--- config.mk ---
export PLATFORM = asap7
export DESIGN_NAME = fetch_unit
export DESIGN_NICKNAME = d
export VERILOG_FILES = /design/src/rtl/fetch_unit_pkg.sv /design/src/rtl/fetch_unit_pc_next_calc.sv /design/src/rtl/fetch_unit.sv
export SDC_FILE = /design/constraint.sdc
export NUM_CORES = 1
export LEC_CHECK = 0
export ABC_AREA = 1
export BUFFER_PORTS_ARGS = -buffer_cell BUFx4_ASAP7_75t_R
export CORE_MARGIN = 1.5
export CORE_UTILIZATION = 25
export CORNER = BC
export DETAILED_ROUTE_END_ITERATION = 12
export SYNTH_ARGS = -nofsm -noshare
export SYNTH_HDL_FRONTEND = slang
export SYNTH_SLANG_ARGS = --single-unit
--- constraint.sdc ---
# times in ps, capacitances in fF
create_clock -name clk -period 240 [get_ports clk]
set_clock_uncertainty 20 [all_clocks]
set_input_delay 72 -clock clk [delete_from_list [all_inputs] [get_ports clk]]
set_output_delay 72 -clock clk [all_outputs]
set_load 2 [all_outputs]
--- src/rtl/fetch_unit_pkg.sv ---
// Shared definitions for the fetch stage: FSM state encoding and the
// default address/counter sizing that the instruction memory also uses.
package fetch_unit_pkg;

  typedef enum logic [1:0] {
    IDLE   = 2'd0,
    RUN    = 2'd1,
    HALTED = 2'd2
  } fetch_state_t;

  // Instruction address width shared with instr_mem
  localparam int ADDR_WIDTH_DEFAULT = 9;

  // PC loaded on reset and on every start
  localparam int START_ADDR_DEFAULT = 0;

  // Width of the run-cycle statistics counter
  localparam int CNT_WIDTH_DEFAULT = 16;

endpackage

--- src/rtl/fetch_unit_pc_next_calc.sv ---
// Next-PC selection: sequential increment or taken-branch target.
// All arithmetic wraps modulo 2^addr_width; the relative offset is
// already sign-extended at addr_width, so a plain add does the job.
module pc_next_calc
  import fetch_unit_pkg::*;
#(
  parameter int addr_width = ADDR_WIDTH_DEFAULT
) (
  input  logic [addr_width-1:0] pc,
  input  logic [addr_width-1:0] fetch_pc,
  input  logic                  branch_taken,
  input  logic                  branch_rel,
  input  logic [addr_width-1:0] offset,
  input  logic [addr_width-1:0] target,
  output logic [addr_width-1:0] next_pc
);

  // Relative branches are measured from the PC of the branching
  // instruction (fetch_pc), not from the address currently on the bus.
  always_comb begin
    next_pc = pc + 1'b1;
    if (branch_taken) begin
      if (branch_rel) begin
        next_pc = fetch_pc + offset;
      end else begin
        next_pc = target;
      end
    end
  end

endmodule

--- src/rtl/fetch_unit.sv ---
// Program-counter and fetch-control stage in front of a synchronous
// instruction memory. pc_o is the read address issued this cycle;
// fetch_pc_o/fetch_valid_o describe the word the memory is returning
// now (issued one cycle earlier). A taken branch squashes the single
// wrong-path slot already in flight.
module fetch_unit
  import fetch_unit_pkg::*;
#(
  parameter int addr_width = ADDR_WIDTH_DEFAULT,
  parameter int START_ADDR = START_ADDR_DEFAULT,
  parameter int CNT_WIDTH  = CNT_WIDTH_DEFAULT
) (
  input  logic                  clk,
  input  logic                  reset,
  input  logic                  start_i,
  input  logic                  stall_i,
  input  logic                  branch_taken_i,
  input  logic                  branch_rel_i,
  input  logic [addr_width-1:0] branch_offset_i,
  input  logic [addr_width-1:0] branch_target_i,
  input  logic                  halt_i,
  output logic [addr_width-1:0] pc_o,
  output logic [addr_width-1:0] fetch_pc_o,
  output logic                  fetch_valid_o,
  output logic                  done_o,
  output logic [CNT_WIDTH-1:0]  cycle_count_o
);

  localparam logic [addr_width-1:0] START_PC = START_ADDR[addr_width-1:0];

  fetch_state_t state, state_n;

  logic [addr_width-1:0] pc_n;
  logic [addr_width-1:0] fetch_pc_n;
  logic                  fetch_valid_n;
  logic                  done_n;
  logic [CNT_WIDTH-1:0]  cycle_count_n;
  logic [addr_width-1:0] calc_pc;
  logic                  branch_live;

  // Branch and halt requests only mean something when decode is looking
  // at a real instruction; during a bubble they are stale and ignored.
  assign branch_live = branch_taken_i & fetch_valid_o;

  pc_next_calc #(
    .addr_width(addr_width)
  ) u_pc_next_calc (
    .pc          (pc_o),
    .fetch_pc    (fetch_pc_o),
    .branch_taken(branch_live),
    .branch_rel  (branch_rel_i),
    .offset      (branch_offset_i),
    .target      (branch_target_i),
    .next_pc     (calc_pc)
  );

  // State register and fetch pipeline registers; reset clears everything
  // immediately so a mid-run reset needs a fresh start to resume.
  always_ff @(posedge clk or posedge reset) begin
    if (reset) begin
      state         <= IDLE;
      pc_o          <= START_PC;
      fetch_pc_o    <= '0;
      fetch_valid_o <= 1'b0;
      done_o        <= 1'b0;
      cycle_count_o <= '0;
    end else begin
      state         <= state_n;
      pc_o          <= pc_n;
      fetch_pc_o    <= fetch_pc_n;
      fetch_valid_o <= fetch_valid_n;
      done_o        <= done_n;
      cycle_count_o <= cycle_count_n;
    end
  end

  // Next-state and next-register values; in RUN the checks run in order
  // halt, stall, then branch/sequential advance, so a halt wins over a
  // simultaneous stall and a stall holds a pending branch until release.
  always_comb begin
    state_n       = state;
    pc_n          = pc_o;
    fetch_pc_n    = fetch_pc_o;
    fetch_valid_n = fetch_valid_o;
    done_n        = done_o;
    cycle_count_n = cycle_count_o;

    unique case (state)
      IDLE: begin
        pc_n          = START_PC;
        fetch_valid_n = 1'b0;
        if (start_i) begin
          state_n       = RUN;
          cycle_count_n = '0;
        end
      end

      RUN: begin
        if (cycle_count_o != {CNT_WIDTH{1'b1}}) begin
          cycle_count_n = cycle_count_o + 1'b1;
        end
        if (halt_i && fetch_valid_o) begin
          state_n       = HALTED;
          fetch_valid_n = 1'b0;
          done_n        = 1'b1;
        end else if (stall_i) begin
          pc_n          = pc_o;
          fetch_pc_n    = fetch_pc_o;
          fetch_valid_n = fetch_valid_o;
        end else begin
          pc_n          = calc_pc;
          fetch_pc_n    = pc_o;
          fetch_valid_n = ~branch_live;
        end
      end

      HALTED: begin
        fetch_valid_n = 1'b0;
        done_n        = 1'b1;
        if (start_i) begin
          state_n       = RUN;
          pc_n          = START_PC;
          done_n        = 1'b0;
          cycle_count_n = '0;
        end
      end

      default: begin
        state_n       = IDLE;
        pc_n          = START_PC;
        fetch_valid_n = 1'b0;
        done_n        = 1'b0;
      end
    endcase
  end

endmodule
Word level (Yosys, flattened, before mapping)
Cells that the tools add are included.
Widths: inputs -> output; s select.
- flip-flop bits (word level): 38
- bits in latches: 0
- memory bits (writable): 0
- ROM bits: 0
- bits of input ports: 25
- output and inout bits: 36
- logic and storage cells: 51
- memories kept: 0
- add/sub/neg operators: 3
- multipliers: 0
- divide/modulo/power cells: 0
- $lt $le $gt $ge: 0
- equal/unequal tests: 10
- shift operators: 0
- muxes and demuxes: 18
- bitwise gates (word level): 5
- reductions and logical operators: 9
- operators by type and width (cell ; count):
    $mux 9 ; 5
    $mux 16 ; 2
    $pmux 16 s2 ; 1
    $pmux 9 s2 ; 1
    $add 16x1->16 const B ; 1
    $ne 16x16->1 const B ; 1
    $ne 2x2->1 const B ; 5
    $add 9x1->9 const B ; 1
    $add 9x9->9 ; 1
    $reduce_and 3->1 ; 3
    $mux 1 ; 5
    $mux 2 ; 2
    $not 1->1 ; 4
    $pmux 2 s2 ; 1
    $reduce_and 2->1 ; 2
    $ne 3x3->1 const B ; 1
    $pmux 1 s3 ; 1
    $eq 2x1->1 const B ; 1
    $eq 2x2->1 const B ; 1
    $logic_not 2->1 ; 1
    $ne 2x1->1 const B ; 1
    $reduce_bool 2->1 ; 1
    $reduce_or 2->1 ; 1
    $and 1x1->1 ; 1
    $logic_and 1x1->1 ; 1

Depth between registers and ports, before layout
Gate-level depths: netlist (run 1).
- depth in word-level cells: 6
- depth in mapped cells: 11
- gate-level depth less buffers: 11

Hierarchy
Synthesis (run 1) repeated with hierarchy kept, for this count alone.
- cells, all modules: 375
- area total of the unflattened synthesis: 45.708 um^2
- by module, submodules not included (module ; instances ; cells each ; area an instance (um^2) ; seq. area each (um^2)):
    fetch_unit ; 1 ; 257 ; 33.403 ; 14.405
    pc_next_calc ; 1 ; 118 ; 12.306 ; 0.000

Least setup slack after synthesis (run 1)
No wires, ideal clock.
- path type: input to register
- start: input port branch_offset_i[0]
- end: register pc_o[6]
- library setup time: 15.0 ps
- arrival time: 200.1 ps
- data required time: 205.0 ps
- setup slack: 4.9 ps
- stages: 9
- buffers on the path: 0
- cells stage by stage: NAND2x1 INVx1 FAx1 NOR2x1 OAI21x1 NOR2x1 OAI21x1 AOI21x1 OAI21x1
- word-level cells in the longest chain between the ends: 6
- RTL lines (what ; RTL line ; text):
    start: declaration ; fetch_unit.sv:19 ; input logic [addr_width-1:0] branch_offset_i,
    $add 9x9->9 ; fetch_unit_pc_next_calc.sv:24 ; next_pc = fetch_pc + offset;
    $mux 9 ; fetch_unit_pc_next_calc.sv:23 ; if (branch_rel) begin
    $mux 9 ; fetch_unit_pc_next_calc.sv:22 ; if (branch_taken) begin
    $mux 9 ; fetch_unit.sv:106 ; end else if (stall_i) begin
    $mux 9 ; fetch_unit.sv:102 ; if (halt_i && fetch_valid_o) begin
    $pmux 9 s2 ; fetch_unit.sv:88 ; unique case (state)
    end signal: assignment ; fetch_unit.sv:69 ; pc_o <= pc_n;
    end: declaration ; fetch_unit.sv:22 ; output logic [addr_width-1:0] pc_o,
No other way between the ends. The select of a mux whose other input is x is not followed.
A chain may end at the register's enable or synchronous reset.

Final worst setup path (run 1)
- start: register cycle_count_o[9]
- end: output port cycle_count_o[9]
- RTL lines (what ; RTL line ; text):
    start: declaration ; fetch_unit.sv:26 ; output logic [CNT_WIDTH-1:0] cycle_count_o
    start signal: assignment ; fetch_unit.sv:73 ; cycle_count_o <= cycle_count_n;
No word-level cell between the ends.

==> results of run 1 <==
[metrics by stage]
stage / setup TNS (ps) / setup slack, ps / area [um^2]
2_1_floorplan: 0 / 4.897 / 43.55
3_3_place_gp: -31.19 / -13.38 / 53.96
3_5_place_dp: -37.44 / -14.94 / 53.96
4_1_cts: 0 / 1.558 / 54.95
5_1_grt: 0 / 1.061 / 55.17
6_report: 0 / 7.208 / 55.17
[worst reg2reg max path, stage delays in order (launching register included)]
cell and delay (ps):
DFFASRHQNx1 46, INVx1 15, NAND2x1 13, INVx1 12
FAx1 22, NOR2x1 18, OAI21x1 19, NOR2x1 16
OAI21x1 12, AOI21x1 10, OAI21x1 9
[cells by family (layout without fill, tap and decap cells)]
logic type	count (synthesis)	in the layout	synth area share
other	1	38	0.001043
xor gates and xnor gates	13	13	0.04972
DFF	38	38	0.3435
buffers and inverters	76	162	0.08866
adders and majority gates	1	1	0.004868
AOI/OAI and AO/OA	94	94	0.2483
and+or+nand+nor	110	110	0.2639
[sequential cells by signal, indices dropped and copies added (netlist names)]
register / count
cycle_count_o: 16
fetch_pc_o: 9
pc_o: 9
state: 2
done_o: 1
fetch_valid_o: 1
[area by class of cell]
type                    count  area [um^2]  share of cell area
clock buffers               8       0.9914             0.01797
inverters                  67        3.003             0.05444
multi-input cells         218        23.77              0.4308
flip-flops and latches     38        14.41              0.2611
well taps                  94        2.741             0.04968
tie cells                  38        1.662             0.03013
repair buffers             87        8.602              0.1559
[per-layer routing]
metal  wire [um]  GRT usage  vias to the layer above  share of wire
M2           383     0.1033                     1726           0.41
M7             0          0                        -              0
M5            30    0.01026                        0          0.032
M6             0          0                        0              0
M1             -          -                     1256              -
M4            86    0.01776                       26          0.092
M3           432    0.08443                      140           0.46
[worst max-delay path by stage]
stage,start,to,slack (ps),cells past startpoint
floorplan,branch_offset_i[0],pc_o[6],5,9
global placement,branch_offset_i[0],pc_o[6],-13,10
detailed placement,branch_offset_i[0],pc_o[6],-15,10
CTS,cycle_count_o[11],cycle_count_o[11],2,2
global route,pc_o[4],pc_o[4],1,2
finish,cycle_count_o[9],cycle_count_o[9],7,2
[power by group through the flow]
stage	registers [mW]	logic, mW	clock network (mW)
2_1_floorplan	0.340	0.634	0
5_1_grt	0.340	0.913	0.192
6_report	0.336	0.869	0.181
3_3_place_gp	0.339	0.872	0
3_5_place_dp	0.339	0.877	0
4_1_cts	0.335	0.879	0.186
[layout by cell type (no fill, tap or decap), drive strengths merged, types with 2 or more instances in the layout]
cell type | Yosys | final
BUF | 9 | 95
INV | 67 | 67
NAND2 | 41 | 41
OAI21 | 38 | 38
DFFASRHQN | 38 | 38
TIEHI | 1 | 38
NOR2 | 37 | 37
AO21 | 26 | 26
AND2 | 14 | 14
AOI21 | 13 | 13
XOR2 | 11 | 11
OR4 | 6 | 6
NAND3 | 6 | 6
AOI22 | 5 | 5
OA21 | 4 | 4
NOR3 | 4 | 4
AND3 | 2 | 2
XNOR2 | 2 | 2
OA211 | 2 | 2
AO221 | 2 | 2
AO22 | 2 | 2
[what timing repair did]
item | 4_1_cts | 5_1_grt
setup endpoints to repair | 0 | 5
hold buffers | 0 | 0
setup buffers | 0 | 2
resized for setup | 0 | 3
==> summary.md, run 1 <==
| Metric | Value |
|---|---|
| Detailed Route WL | `933 um` |
| Slew headroom | `0.6565` |
| Gr usage total | `0.04427` |
| # port buffers | `60` |
| Fin nets | `481` |
| Area added between synthesis and finish | `31.57%` |
| Std-Cell Rows | `47` |
| Warnings, synthesis | `1` |
| Critical Path RT | `148 ps` |
| Mapped Avg Cell Area | `0.1259 um^2` |
| Routed vias | `3148` |
| Reg clk slew, reported paths | `17 ps` |
| FF-to-FF End | `pc_o[6]` |
| Die height | `15.95 um` |
| H-Tree Depth | `2` |
| Starting density of the core | `0.2560` |
| Crit path capture type | `primary output` |
| Tot Pwr | `1.386 mW` |
| Vias per inst | `5.724` |
| Synthesized cell area | `41.93 um^2` |
| WP data arrival | `141 ps` |
| Min Tclk post-route | `232.8 ps` |
| Sw Ratio | `0.4454` |
| Status | `finished, final reports clean` |
| Clock sinks | `38` |
| Total core area | `163.8 um^2` |
| Synthesized flop and latch total | `38` |
| Startpoint of the worst hold path | `cycle_count_o[2]` |
| Combinational share of power | `0.627` |
| Synth area leaders | `DFFASRHQNx1 34%, OAI21x1 11%, NAND2x1 8.3%` |
| Worst-path maximum fanout | `4` |
| Layout cell share with drive strength beyond 1 | `0.3048` |
| GPL Wtd Cong | `0.5728` |
| Fin util | `0.3369` |
| Peak supply drop | `6.767 mV` |
| GR Overflow Total | `0` |
| Post-synth top area share | `0.3435` |
| Initial DRC count | `70` |
| Synthesized netlist cell count | `333` |
| WHS | `20.81 ps` |
| First-pass GRT wire length | `1448 um` |
| Crit path launch type | `flip-flop` |
| R2r worst-path depth | `10` |
| CP max stage delay | `53 ps` |
| Crit-path leading delay family | `flip-flops` |
| Drt first pass iters | `3` |
| RSZ-0062 raised after global routing | `false` |
| Sequential share of power | `0.242` |
| Clk pwr share | `0.130` |
| Final Non-Filler Cells | `550` |
| Vias in the first global route | `2901` |
| HP Class | `flip-flop to flip-flop` |
| Worst r2r src | `fetch_pc_o[0]` |
| Hpwl dp | `756.9 um` |
| Max clock buf depth | `2` |
| Leak Pwr | `30.20 nW` |
| Pwr/cell area | `25130 mW/mm^2` |
| Fin crit share | `0.9700` |
| Synth area leader | `DFFASRHQNx1` |
| Buffer and inverter count on the worst path | `2` |
| Sequential fraction of the synthesis area | `0.3435` |
| # fillers | `802` |
| Transition time of the tightest slew-check pin | `109.9 ps` |
| Worst skew pair latency | `41 ps` |
| Largest net degree at the start of global routing | `39` |
| ANT nets after route | `0` |
| Post-Place Cells | `540` |
| WS Path Type | `flip-flop to primary output` |
| Routed len/inst | `1.696 um` |
| Antenna diodes | `0` |
| Synth cell types | `32` |
| Hold depth | `1` |
| Remaining DRCs | `0` |
| Critical-path cell list | `INVx1 -> BUFx4` |
| Setup violations, final | `0` |
| Max Freq | `4296 MHz` |
| Die X | `15.95 um` |
| Most frequent cells after synthesis | `65 x INVx1, 40 x NAND2x1, 38 x DFFASRHQNx1, 38 x OAI21x1, 35 x NOR2x1` |
| CTS tree | `done` |
| CTS Buf Count | `5` |
| Max-Cap Viols | `0` |
| P_int | `768.9 uW` |
| Reg-to-reg slack, setup | `12 ps` |
| Root Driver | `BUFx4` |
| Slew Limit Fails | `0` |
| I/O pin count | `61` |
| Main synth FF type | `DFFASRHQNx1` |
| Most numerous cell in the Yosys netlist | `INVx1` |
| Asr flop ratio synth | `1.000` |
| Hold Violations, Final | `0` |
| NetSw | `617.5 uW` |
| Hold Crit Endpoint | `cycle_count_o[2]` |
| Die Area | `254.4 um^2` |
| Crit-path slowest cell | `DFFASRHQNx1` |
Note: power is estimated with default switching activity, not from simulation.
==> inputs of run 2 (changes only) <==
--- a/config.mk
+++ b/config.mk
@@ -11,6 +11,7 @@
 export CORE_UTILIZATION = 25
 export CORNER = BC
 export DETAILED_ROUTE_END_ITERATION = 12
+export GPL_TIMING_DRIVEN = 0
 export SYNTH_ARGS = -nofsm -noshare
 export SYNTH_HDL_FRONTEND = slang
 export SYNTH_SLANG_ARGS = --single-unit
==> run 2 against run 1 <==
  * First-iteration DRC count rose by 11%
  * Combinational power fell by 3.6%
  * Total power fell by 1.8%
  * Die area did not move
  * Sequential share of layout area rose by 0.45 points
  * Count of clock-buffer cells in the layout did not move
  * Flip-flop and latch count did not move
  * Routed wire length rose by 1.3%
==> summary.md, run 2 (synthesis results as in run 1) <==
| Metric | Value |
|---|---|
| WP data arrival | `143 ps (+2 ps)` |
| Commonest non-fill, non-tap cells in the layout | `64 x BUFx4, 61 x INVx1, 40 x NAND2x1` |
| Area added between synthesis and finish | `29.35%` |
| GR Overflow Total | `0 (unchanged)` |
| HP Class | `flip-flop to flip-flop` |
| Setup violations, final | `0 (unchanged)` |
| Leading cell type in the layout, fill and taps excluded | `BUFx4` |
| Crit-path slowest cell | `DFFASRHQNx1` |
| Fin crit share | `0.9782 (+0.008206)` |
| Drt first pass iters | `4 (+1)` |
| Detailed Route WL | `945 um (+1.3%)` |
| Root Driver | `BUFx4` |
| Crit path launch type | `flip-flop` |
| ANT nets after route | `0 (unchanged)` |
| Die X | `15.95 um (unchanged)` |
| Pwr/cell area | `25100 mW/mm^2 (-0.11%)` |
| CP max stage delay | `54 ps (about the same)` |
| Layout cell share with drive strength beyond 1 | `0.2931 (-0.01176)` |
| DP Area | `52.31 um^2 (-3.1%)` |
| Setup WS post-layout | `5.238 ps (-1.969 ps)` |
| Status | `finished, final reports clean` |
| Slew headroom | `0.2399 (-0.4166)` |
| Vias in the first global route | `2904 (+0.10%)` |
| Total core area | `163.8 um^2 (unchanged)` |
| Std-Cell Rows | `47 (unchanged)` |
| Die height | `15.95 um (unchanged)` |
| Hold Violations, Final | `0 (unchanged)` |
| H-Tree Depth | `2 (unchanged)` |
| Antenna diodes | `0 (unchanged)` |
| Routed len/inst | `1.747 um (+3.0%)` |
| WHS | `18.56 ps (-2.254 ps)` |
| GPL Wtd Cong | `0.5430 (-5.2%)` |
| First-pass GRT wire length | `1468 um (+1.4%)` |
| Starting density of the core | `0.2560 (unchanged)` |
| Critical-path cell list | `INVx1 -> BUFx4` |
| # fillers | `760 (-5.2%)` |
| Slew Limit Fails | `0 (unchanged)` |
| Crit path capture type | `primary output` |
| Largest net degree at the start of global routing | `39 (unchanged)` |
| GR Layer Usage M3 | `0.08937 (+0.004938)` |
| Clock sinks | `38 (unchanged)` |
| Gr usage total | `0.04517 (+0.0009011)` |
| Max reg flops | `16 (unchanged)` |
| Initial DRC count | `78 (+11%)` |
| Fin util | `0.3312 (-0.005698)` |
| Max Freq | `4260 MHz (-0.84%)` |
| Multi-input gate area | `23.77 um^2 (unchanged)` |
| R2r worst-path depth | `9 (-1)` |
| CTS tree | `done` |
| Leak Pwr | `29.32 nW (-2.9%)` |
| # port buffers | `59 (-1.7%)` |
| Top Usage Layer GRT | `M2` |
| Final cell area excluding filler cells | `54.24 um^2 (-1.7%)` |
| M4 Usage GRT | `0.01618 (-0.001571)` |
| Peak supply drop | `4.843 mV (-28%)` |
| Min Tclk post-route | `234.8 ps (+1.969 ps)` |
| Remaining DRCs | `0 (unchanged)` |
| I/O pin count | `61 (unchanged)` |
| Worst-path maximum fanout | `4 (unchanged)` |
| Hpwl dp | `754.7 um (-0.29%)` |
| CTS Buf Count | `5 (unchanged)` |
| Largest registers | `cycle_count_o (16), fetch_pc_o (9), pc_o (9)` |
| Critical Path RT | `148 ps (about the same)` |
| WS Path Type | `flip-flop to primary output` |
| M2 Use GR | `0.1040 (+0.0007097)` |
| Max-Cap Viols | `0 (unchanged)` |
| Transition time of the tightest slew-check pin | `243.2 ps (+133.3 ps)` |
| Worst skew pair latency | `42 ps (about the same)` |
| Fin nets | `472 (-1.9%)` |
| Top reg by flops | `cycle_count_o` |
| Hold depth | `1 (unchanged)` |
| Reg clk slew, reported paths | `17 ps (about the same)` |
| Vias per inst | `5.767 (+0.76%)` |
| Die Area | `254.4 um^2 (unchanged)` |
| Max clock buf depth | `2 (unchanged)` |
| Register area | `14.41 um^2 (unchanged)` |
| Setup WS pre-CTS | `-27.73 ps (-12.79 ps)` |
| Routed vias | `3120 (-0.89%)` |
-- run 2: cell count changes in the layout (fill, tap and decap cells not counted), sizes merged --
| cell | change |
|---|---|
| BUF | -9 |
-- run 2: path summary, 6_finish.rpt --
path | end | startpoint | slack (ps)
setup / recovery | cycle_count_o[9] | cycle_count_o[9] | 5
hold / removal | cycle_count_o[8] | cycle_count_o[8] | 19
setup reg to reg | cycle_count_o[6] | cycle_count_o[0] | 7
hold reg to reg | cycle_count_o[8] | cycle_count_o[8] | 19
max in group asynchronous | state[0] | reset | 89
min in group asynchronous | fetch_pc_o[8] | reset | 79
-- run 2: area by class of cell --
type,count,area share
Multi-Input combinational cell,218,0.4382
Inverter,67,0.05565
Tie cell,38,0.03065
Sequential cell,38,0.2656
Buffer,9,0.01398
Timing Repair Buffer,69,0.1272
Tap cell,94,0.05054
Clock buffer,8,0.01828
-- run 2: layer usage --
| metal | wire length, um | share of wire |
|---|---|---|
| M7 | 0 | 0 |
| M6 | 0 | 0 |
| M5 | 25 | 0.026 |
| M4 | 71 | 0.075 |
| M3 | 451 | 0.48 |
| M2 | 396 | 0.42 |
-- run 2: report_power, final --
part | total, mW | internal, mW | switching [mW]
clock | 0.182 | 0.102 | 0.0799
sequential | 0.342 | 0.272 | 0.0696
combinational | 0.838 | 0.370 | 0.468
total | 1.36 | 0.744 | 0.617
-- run 2: critical path: cells and delay by family (launching register included) --
kind,cells,cell delay (ps)
DFF,1,54
buffers and inverters,2,46
-- run 2: timing repair --
action,CTS,global route
endpoints found under the hold margin,0,0
gates resized for setup,1,3
setup buffers,0,10
gates cloned,0,0
hold buffers,0,0
endpoints found under the setup margin,2,18
pin swaps,1,9
-- run 2: through the flow --
stage                     cells  TNS, ps  total power, mW
after CTS                   531        0            1.351
after global routing        541  -0.8869            1.421
after detailed placement    523   -82.26            1.169
final                       541        0            1.361
after global placement      523   -67.89            1.161
after floorplan             370        0           0.9742
==> inputs of run 3 (changes only) <==
--- a/config.mk
+++ b/config.mk
@@ -10,6 +10,7 @@
 export CORE_MARGIN = 1.5
 export CORE_UTILIZATION = 25
 export CORNER = BC
+export CTS_BUF_LIST = BUFx4_ASAP7_75t_R BUFx8_ASAP7_75t_R BUFx16f_ASAP7_75t_R
 export DETAILED_ROUTE_END_ITERATION = 12
 export GPL_TIMING_DRIVEN = 0
 export SYNTH_ARGS = -nofsm -noshare
==> run 3 against run 2 <==
  * Combinational power about the same
  * Register-to-register slack about the same
  * Die area did not move
  * Worst setup slack better by 0.50 ps
  * Global-route usage hardly changed
  * Sequential power hardly changed
  * Core utilization down 0.089 points
  * Critical path depth did not move
==> summary.md, run 3 (synthesis results as in run 1) <==
| Metric | Value |
|---|---|
| CTS Buf Count | `5 (unchanged)` |
| WS Path Type | `flip-flop to primary output` |
| Starting density of the core | `0.2560 (unchanged)` |
| Die X | `15.95 um (unchanged)` |
| CP max stage delay | `54 ps (about the same)` |
| Hold depth | `1 (unchanged)` |
| Reg clk slew, reported paths | `17 ps (about the same)` |
| Crit-path slowest cell | `DFFASRHQNx1` |
| Min Tclk post-route | `234.3 ps (-0.5012 ps)` |
| Antenna diodes | `0 (unchanged)` |
| Largest registers | `cycle_count_o (16), fetch_pc_o (9), pc_o (9)` |
| Max-Cap Viols | `0 (unchanged)` |
| Top reg by flops | `cycle_count_o` |
| Routed vias | `3145 (+0.80%)` |
| Pwr/cell area | `24720 mW/mm^2 (-1.5%)` |
| Crit path capture type | `primary output` |
| Critical Path RT | `148 ps (about the same)` |
| Fin crit share | `0.9761 (-0.002088)` |
| Root Driver | `BUFx4` |
| CTS tree | `done` |
| Detailed Route WL | `946 um (+0.11%)` |
| Status | `finished, final reports clean` |
| Max Freq | `4269 MHz (+0.21%)` |
| Total core area | `163.8 um^2 (unchanged)` |
| Max clock buf depth | `2 (unchanged)` |
| Leak Pwr | `29.16 nW (-0.56%)` |
| ANT nets after route | `0 (unchanged)` |
| Routed len/inst | `1.749 um (+0.11%)` |
| Initial DRC count | `82 (+5.1%)` |
| Final Non-Filler Cells | `541 (unchanged)` |
| Post-cts hold buffer count | `0 (unchanged)` |
| Reg-to-reg slack, setup | `7 ps (about the same)` |
| Remaining DRCs | `0 (unchanged)` |
| # fillers | `759 (-0.13%)` |
| Worst-path maximum fanout | `4 (unchanged)` |
| Gr usage total | `0.04520 (about the same)` |
| Worst skew pair latency | `41 ps (about the same)` |
| Crit-path leading delay family | `flip-flops` |
| H-Tree Depth | `2 (unchanged)` |
| Max reg flops | `16 (unchanged)` |
| # port buffers | `59 (unchanged)` |
| Largest net degree at the start of global routing | `39 (unchanged)` |
| Critical-path cell list | `INVx1 -> BUFx4` |
| Vias per inst | `5.813 (+0.80%)` |
| Setup WS pre-CTS | `-27.73 ps (unchanged)` |
| Die height | `15.95 um (unchanged)` |
| Leading cell type in the layout, fill and taps excluded | `BUFx4` |
| Commonest non-fill, non-tap cells in the layout | `65 x BUFx4, 61 x INVx1, 40 x NAND2x1` |
| Peak supply drop | `5.124 mV (+5.8%)` |
| Transition time of the tightest slew-check pin | `245.4 ps (+2.192 ps)` |
| Slew headroom | `0.2331 (-0.006849)` |
| Setup WS post-layout | `5.739 ps (+0.5012 ps)` |
| Hold Violations, Final | `0 (unchanged)` |
| Worst r2r src | `cycle_count_o[0]` |
| GPL Wtd Cong | `0.5430 (unchanged)` |
| Crit path launch type | `flip-flop` |
| I/O pin count | `61 (unchanged)` |
| Buffer and inverter count on the worst path | `2 (unchanged)` |
| CP startpoint | `cycle_count_o[9]` |
| Die Area | `254.4 um^2 (unchanged)` |
| WP depth | `2 (unchanged)` |
| WP data arrival | `142 ps (about the same)` |
| Area added between synthesis and finish | `29.00%` |
| FF-to-FF End | `cycle_count_o[6]` |
| Hpwl dp | `754.7 um (unchanged)` |
| Fin nets | `472 (unchanged)` |
| Slew Limit Fails | `0 (unchanged)` |
| Drt first pass iters | `4 (unchanged)` |
| R2r worst-path depth | `9 (unchanged)` |
| Std-Cell Rows | `47 (unchanged)` |
| Setup violations, final | `0 (unchanged)` |
| Vias in the first global route | `2903 (-0.034%)` |
| First-pass GRT wire length | `1470 um (+0.14%)` |
| Crit path capture | `cycle_count_o[9]` |
| Post-Place Cells | `523 (unchanged)` |
| HP Class | `flip-flop to flip-flop` |
| Clock sinks | `38 (unchanged)` |
| Layout cell share with drive strength beyond 1 | `0.2931 (unchanged)` |
| GR Overflow Total | `0 (unchanged)` |
run 3: cell count changes in the layout (fill, tap and decap cells not counted):
cell	delta
BUFx4	+1
INVx2	+1
BUFx2	-1
BUFx12	-1
run 3: timing repair:
| item | CTS | global route |
|---|---|---|
| cloned | 0 | 0 |
| setup buffers | 0 | 10 |
| pin swaps | 1 | 9 |
| setup endpoints to repair | 2 | 18 |
| resized for setup | 1 | 3 |
run 3: worst min-delay path by stage:
stage                           startpoint               end  slack [ps]
after floorplan           cycle_count_o[8]  cycle_count_o[8]          17
after global placement    cycle_count_o[8]  cycle_count_o[8]          18
after detailed placement  cycle_count_o[8]  cycle_count_o[8]          18
after CTS                 cycle_count_o[8]  cycle_count_o[8]          18
after global routing      cycle_count_o[8]  cycle_count_o[8]          20
final                     cycle_count_o[8]  cycle_count_o[8]          18
run 3: cell type report:
cell class	instances	area (um^2)	share of cell area
Multi-Input combinational cell	218	23.77	0.4394
Sequential cell	38	14.41	0.2663
Timing Repair Buffer	69	6.896	0.1275
Inverter	67	3.018	0.05580
Tap cell	94	2.741	0.05067
Tie cell	38	1.662	0.03073
Clock buffer	7	0.7873	0.01456
Buffer	9	0.7582	0.01402
Clock inverter	1	0.05832	0.001078
run 3: routing by layer:
metal / share of wire / wire (um) / track usage
M7: 0 / 0 / 0
M6: 0 / 0 / 0
M5: 0.026 / 25 / 0.009604
M4: 0.073 / 69 / 0.01618
M3: 0.48 / 451 / 0.08888
M2: 0.42 / 400 / 0.1047
run 3: power by group:
part | total, mW | internal [mW] | switching (mW)
combinational | 0.836 | 0.370 | 0.466
sequential | 0.342 | 0.272 | 0.0697
clock | 0.159 | 0.0797 | 0.0790
run 3: through the flow:
stage                 util  instance area (um^2)  hold slack (ps)  setup TNS [ps]  total power [mW]
finish              0.3303                 54.09            18.46               0             1.337
global route        0.3303                 54.09            19.72         -0.8869             1.399
CTS                 0.3247                 53.17            18.32               0             1.329
detailed placement  0.3194                 52.31            18.15          -82.26             1.169
global placement    0.3194                 52.31            17.64          -67.89             1.161
floorplan                -                 43.55            16.80               0            0.9742
run 3: worst reg2reg max path, delay by kind of cell, from the launching register on:
family                 cells  stage delay, ps
AND/OR/NAND/NOR            6              91
flip-flops                 1              59
XOR/XNOR                   1              27
buffers and inverters      1              18
AO/OA/AOI/OAI              1               6
